==> config.mk <==
export PLATFORM = asap7
export DESIGN_NAME = instruction_sequencer
export DESIGN_NICKNAME = d
export VERILOG_FILES = /design/src/rtl/instruction_sequencer.sv
export SDC_FILE = /design/constraint.sdc
export NUM_CORES = 1
export LEC_CHECK = 0
export BUFFER_PORTS_ARGS = -buffer_cell BUFx2_ASAP7_75t_R
export CORE_MARGIN = 3
export CORE_UTILIZATION = 55
export CORNER = BC
export CTS_CLUSTER_SIZE = 8
export DETAILED_ROUTE_END_ITERATION = 10
export PLACE_DENSITY_LB_ADDON = 0.12
export SYNTH_ARGS = -nofsm -noshare
export SYNTH_HDL_FRONTEND = slang
export SYNTH_SLANG_ARGS = --single-unit
==> constraint.sdc <==
# times in ps, capacitances in fF
create_clock -name clk -period 250 [get_ports clk]
set_input_delay 37.5 -clock clk [delete_from_list [all_inputs] [get_ports clk]]
set_output_delay 37.5 -clock clk [all_outputs]
set_load 0.5 [all_outputs]
==> src/rtl/instruction_sequencer.sv <==
// Instruction ROM sequencer: fetches opcode/operand words and issues game actions
// over a valid/ready handshake, with delay, jump and halt support.
module instruction_sequencer #(
   parameter int WIDTH               = 8,
   parameter int INSTRACTION_NUMBERS = 4
) (
   input  logic               clk,
   input  logic               rst,
   input  logic               start,
   output logic [WIDTH-1:0]   curr_command,
   input  logic [2*WIDTH-1:0] in_data,
   output logic               act_valid,
   output logic [2:0]         act_code,
   input  logic               act_ready,
   output logic               busy,
   output logic               done
);

   localparam logic [WIDTH-1:0] LAST_ADDR = WIDTH'(INSTRACTION_NUMBERS - 1);
   localparam logic [WIDTH-1:0] OP_NOP    = WIDTH'(0);
   localparam logic [WIDTH-1:0] OP_EMIT   = WIDTH'(1);
   localparam logic [WIDTH-1:0] OP_WAIT   = WIDTH'(2);
   localparam logic [WIDTH-1:0] OP_JUMP   = WIDTH'(3);
   localparam logic [WIDTH-1:0] OP_HALT   = WIDTH'(4);

   typedef enum logic [2:0] {
      S_IDLE,
      S_FETCH,
      S_EXEC,
      S_EMIT,
      S_WAIT
   } state_t;

   state_t               state, state_d;
   logic [WIDTH-1:0]     pc, pc_d;
   logic [2*WIDTH-1:0]   instr, instr_d;
   logic [WIDTH-1:0]     wait_cnt, wait_cnt_d;
   logic                 act_valid_d;
   logic [2:0]           act_code_d;
   logic                 done_d;

   logic [WIDTH-1:0]     opcode;
   logic [WIDTH-1:0]     operand;

   assign opcode       = instr[2*WIDTH-1:WIDTH];
   assign operand      = instr[WIDTH-1:0];
   assign curr_command = pc;
   assign busy         = (state != S_IDLE);

   function automatic logic [WIDTH-1:0] next_pc(input logic [WIDTH-1:0] p);
      return (p == LAST_ADDR) ? '0 : p + 1'b1;
   endfunction

   always_comb begin
      // NOTE: every target gets a default first so no path can leave one unassigned and infer a latch.
      state_d     = state;
      pc_d        = pc;
      instr_d     = instr;
      wait_cnt_d  = wait_cnt;
      act_valid_d = act_valid;
      act_code_d  = act_code;
      done_d      = 1'b0;

      unique case (state)
         S_IDLE: begin
            if (start) begin
               pc_d    = '0;
               state_d = S_FETCH;
            end
         end
         S_FETCH: begin
            instr_d = in_data;
            state_d = S_EXEC;
         end
         S_EXEC: begin
            case (opcode)
               OP_EMIT: begin
                  act_code_d  = operand[2:0];
                  act_valid_d = 1'b1;
                  state_d     = S_EMIT;
               end
               OP_WAIT: begin
                  if (operand == '0) begin
                     pc_d    = next_pc(pc);
                     state_d = S_FETCH;
                  end else begin
                     wait_cnt_d = operand;
                     state_d    = S_WAIT;
                  end
               end
               OP_JUMP: begin
                  // Out-of-range targets restart the program rather than address missing ROM.
                  pc_d    = (operand <= LAST_ADDR) ? operand : '0;
                  state_d = S_FETCH;
               end
               OP_HALT: begin
                  done_d  = 1'b1;
                  pc_d    = '0;
                  state_d = S_IDLE;
               end
               default: begin
                  pc_d    = next_pc(pc);
                  state_d = S_FETCH;
               end
            endcase
         end
         S_EMIT: begin
            if (act_ready) begin
               act_valid_d = 1'b0;
               pc_d        = next_pc(pc);
               state_d     = S_FETCH;
            end
         end
         S_WAIT: begin
            if (wait_cnt == WIDTH'(1)) begin
               wait_cnt_d = '0;
               pc_d       = next_pc(pc);
               state_d    = S_FETCH;
            end else begin
               wait_cnt_d = wait_cnt - 1'b1;
            end
         end
         default: state_d = S_IDLE;
      endcase
   end

   always_ff @(posedge clk or negedge rst) begin
      if (!rst) begin
         state     <= S_IDLE;
         pc        <= '0;
         instr     <= '0;
         wait_cnt  <= '0;
         act_valid <= 1'b0;
         act_code  <= 3'd0;
         done      <= 1'b0;
      end else begin
         // NOTE: non-blocking updates so every register samples pre-edge values, matching flop behaviour.
         state     <= state_d;
         pc        <= pc_d;
         instr     <= instr_d;
         wait_cnt  <= wait_cnt_d;
         act_valid <= act_valid_d;
         act_code  <= act_code_d;
         done      <= done_d;
      end
   end

endmodule

Word-level counts from Yosys, hierarchy flattened:

Cells that the tools add are included.

* output and inout bits: 14
* register bits: 40
* word-level logic and storage cells: 62
* input bits: 20

* mux-type cells: 23
* magnitude comparators: 1
* reduce and logical (&&, ||, !) cells: 11
* eq/ne operators: 18
* add/sub/neg operators: 2

Operators with widths (count)
* $mux W8: 9
* $pmux W8 S4: 2
* $eq A8 B2 Y1 const B: 3
* $eq A8 B1 Y1 const B: 2
* $pmux W8 S2: 1
* $pmux W3 S5: 1
* $mux W3: 4
* $ne A2 B2 Y1 const B: 6
* $pmux W3 S3: 1
* $reduce_and A3 Y1: 3
* $add A8 B1 Y8 const B: 1
* $eq A8 B3 Y1 const B: 1
* $le A8 B2 Y1 const B: 1
* $logic_not A8 Y1: 1
* $sub A8 B1 Y8 const B: 1
* $eq A3 B2 Y1 const B: 2
* $reduce_and A6 Y1: 1
* $mux W1: 4
* $reduce_bool A2 Y1: 2
* $reduce_bool A4 Y1: 1
* $eq A3 B1 Y1 const B: 1
* $eq A3 B3 Y1 const B: 1
* $logic_not A3 Y1: 1
* $ne A3 B3 Y1 const B: 1
* 4 further kinds: 4

Depth between registers and ports, before layout:

* word-level depth: 5
* gate-level depth with buffers: 7

Worst setup path after synthesis:

No wires, ideal clock.

* kind: register to register
* start point: register state[1]
* end point: register pc[0], in the netlist curr_command[0]
* arrival time: 203.4 ps
* library setup time: 14.7 ps
* stages on the path, launching flop included: 7
* period minus slack after synthesis: 218.1 ps
* data required time: 235.3 ps
* slack: 31.9 ps
* path through: DFFASRHQNx1 -> INVx1 -> AND4x2 -> AND2x2 -> AND5x1 -> AO221x1 -> OA21x2

* longest elaborated chain between the ends: 3
* elaborated cells on any way between the ends: 12
* those cells by class: 8 x eq/ne; 1 x mux; 3 x reduce/logical

RTL lines
* start: declaration: RTL line 34 `state_t state, state_d;`
* start signal: assignment: RTL line 138 `state <= state_d;`
* $eq A3 B2 Y1 (tied with other cells): RTL line 64 `unique case (state)`
* $ne A3 B3 Y1 (no source line) (tied with other cells)
* $reduce_and A6 Y1 (no source line)
* end signal: assignment: RTL line 139 `pc <= pc_d;`
* end: declaration: RTL line 35 `logic [WIDTH-1:0] pc, pc_d;`

Several ways; a longest one is shown, not always the timed one.
A chain may end at the register's enable or synchronous reset.

Worst setup path after layout:

* start point: register instr[13]
* end point: register pc[5], in the netlist curr_command[5]

* longest elaborated chain between the ends: 3
* elaborated cells on any way between the ends: 9
* those cells by class: 6 x eq/ne; 2 x mux; 1 x reduce/logical

RTL lines
* start: declaration: RTL line 36 `logic [2*WIDTH-1:0] instr, instr_d;`
* start signal: assignment: RTL line 140 `instr <= instr_d;`
* $eq A8 B3 Y1 (tied with other cells): RTL line 76 `case (opcode)`
* $pmux W8 S4 (tied with other cells): RTL line 76
* $pmux W8 S4 / $reduce_and A6 Y1 (equally long branches)

Several ways; a longest one is shown, not always the timed one.

==> impl_metrics.ini <==
[critical_path]
critPathKind = flip-flop to flip-flop
cp-end-kind = flip-flop
cpMaxStageDelayCell = DFFASRHQNx1
worstPathCellList = AND5x2 > AND4x2 > AND3x4 > OR3x2 > AO21x2 > AND4x1
start_kind = flip-flop
reg2reg_depth = 6
crit_path_start = instr[13]
worstPathArrival_ps = 253
crit_required_ps = 277
cp_max_fo = 14
reg2reg_from = instr[13]
cpPeakStageDelay_ps = 50

[sta]
finalSetupViolations = 0
min_period_ps = 225.8
min_period_over_period_pct = 90.33
rsz0062_at_grt = false
fin_setup_tns_ps = 0
final_max_slew_viol_count = 0
fin_worst_skew_ps = 3.688
whs_ps = 6.896
max_freq_ghz = 4.428
finalHoldViolCount = 0
worstMarginPinSlew_ps = 131.8
relSlewSlack_pct = 58.82

[floorplanning]
die_h_microns = 13.61
die-area_sq_um = 185.2
io-pin-count = 34
core_sq_um = 55.11
die_w_microns = 13.61
rows = 27
start_util_pct = 57.80

[cts]
cts_root_buffer = BUFx2
clk_pin_slew_ps = 28
htreeDepth = 2
cts_sinks = 40
cts_setup_buffers = 0
cts_inserted_buffers = 5
cts_buffer_depth = 2
hold_buffers = 0
insertion_delay_ps = 40
cts_tree = built
ctsResizeCount = 0

[synth]
synth_top_area_cell = DFFASRHQNx1
syn_avg_cell_area_sq_um = 0.1422
synth_seq_cells = 40
synth-seq-area-share_pct = 47.60
syn_area_sq_um = 31.86
synth_top_area_share_pct = 47.60
syn_inst = 224
synth_cell_types = 35
yosys-top-cells-area = DFFASRHQNx1, AO21x1, INVx1
ys_warn_count = 1

[global_routing]
overflow = 0
grt_usage_pct = 4.321
grt_pass1_wl_microns = 1028
grt_pass1_vias = 2025
grt_max_degree = 41

[hold_path]
hp-class = input port to flip-flop
hold_depth = 2
worstHoldStart = in_data[6]

[place]
placed_area_sq_um = 37.16
io_buffer_count = 33
hpwl_microns = 514.3
placed_cells = 347
place_congestion = 0.5482

[pwr]
ir_drop_v = 0.002429
power.density_mw_per_mm2 = 7901
p_leak_nw = 20.34

[final_layout]
drive_above_1_share_pct = 29.24
layout_common_cells = DFFASRHQNx1, TIEHIx1, BUFx2
fin_area_sq_um = 37.86
final_cells = 355
diodes = 0
syn_to_final_growth_pct = 18.86
nets = 320
nFillCells = 321

[routing]
final_antenna_net_count = 0
drt_pass1_iterations = 4
wl_microns = 646
drc = 0
num_vias = 2272
first_iter_violations = 100
via_per_inst = 6.400
wl_per_cell_microns = 1.820

[job]
drv_cap = 0

[outcome]
status = finished clean
[metal layers]
layer	wire length [microns]	part of all wire (%)	vias up	GRT usage (%)
M1	-	-	876	-
M2	230	36	1220	9.796
M3	285	44	156	7.625
M4	108	17	20	2.662
M5	22	3.4	0	1.122
M6	0	0	0	0
M7	0	0	-	0
[flip-flops by register name (all words and copies together) (netlist names)]
register      count
instr            16
act_code          3
curr_command      8
state             3
act_valid         1
wait_cnt          8
done              1
[synthesized netlist by cell type]
master and instances:
AND2x2 16, AND3x1 13, AND3x4 1, AND4x1 5
AND4x2 1, AND5x1 3, AND5x2 1, AO21x1 26
AO21x2 1, AO221x1 4, AO22x2 1, AO31x2 1
AO32x1 5, AOI22x1 1, BUFx12f 1, BUFx2 4
BUFx3 2, DFFASRHQNx1 40, INVx1 35, INVx2 1
NAND2x1 11, NAND2x2 1, NOR2x1 9, NOR2x2 2
NOR3x1 1, OA211x2 2, OA21x2 8, OAI21x1 6
OAI22x1 2, OR2x2 4, OR3x1 9, OR3x2 1
OR4x1 3, TIEHIx1 1, XNOR2x2 2
[cells by family (layout without fill, tap and decap cells)]
family	count (synthesis)	in the layout	share of synthesized area [%]
other	1	40	0.1373
AO/OA/AOI/OAI	57	57	19.18
buffers and inverters	43	81	7.277
XOR/XNOR	2	2	1.007
AND/OR/NAND/NOR	81	81	24.81
flip-flops	40	40	47.60
[power by group]
part	internal [mW]	switching, mW	total, mW
clock	0.0528	0.0809	0.134
sequential	0.148	0	0.148
combinational	0.00553	0.0123	0.0178
[critical path, delay by kind of cell, from the launching register on]
kind	cells	cell delay (ps)
compound gates	1	18
flops	1	50
simple gates	5	142
[path summary, 6_finish.rpt]
check                      slack, ps         endpoint
min in group asynchronous         13             done
setup / recovery                  24  curr_command[5]
max in group asynchronous        203  curr_command[2]
hold / removal                     7         instr[6]
hold reg to reg                   39        act_valid
setup reg to reg                  24  curr_command[5]
[cell type report]
class / count / area [sq um] / share of cell area, %
tie cells: 40 / 1.750 / 4.621
repair buffers: 37 / 2.756 / 7.278
flip-flops and latches: 40 / 15.16 / 40.05
well taps: 54 / 1.575 / 4.159
inverters: 36 / 1.589 / 4.197
clock buffers: 7 / 0.6124 / 1.617
multi-input cells: 140 / 14.33 / 37.85
clock inverters: 1 / 0.08748 / 0.2310
[per-stage QoR]
stage | util [%] | total power, mW | setup slack, ps
floorplan | - | 0.1590 | 31.95
global placement | 67.43 | 0.1704 | 30.57
detailed placement | 67.43 | 0.1704 | 27.49
CTS | 68.70 | 0.2992 | 24.15
global route | 68.70 | 0.3086 | 17.66
finish | 68.70 | 0.2992 | 24.17
Power figures use the tool's default switching activity.
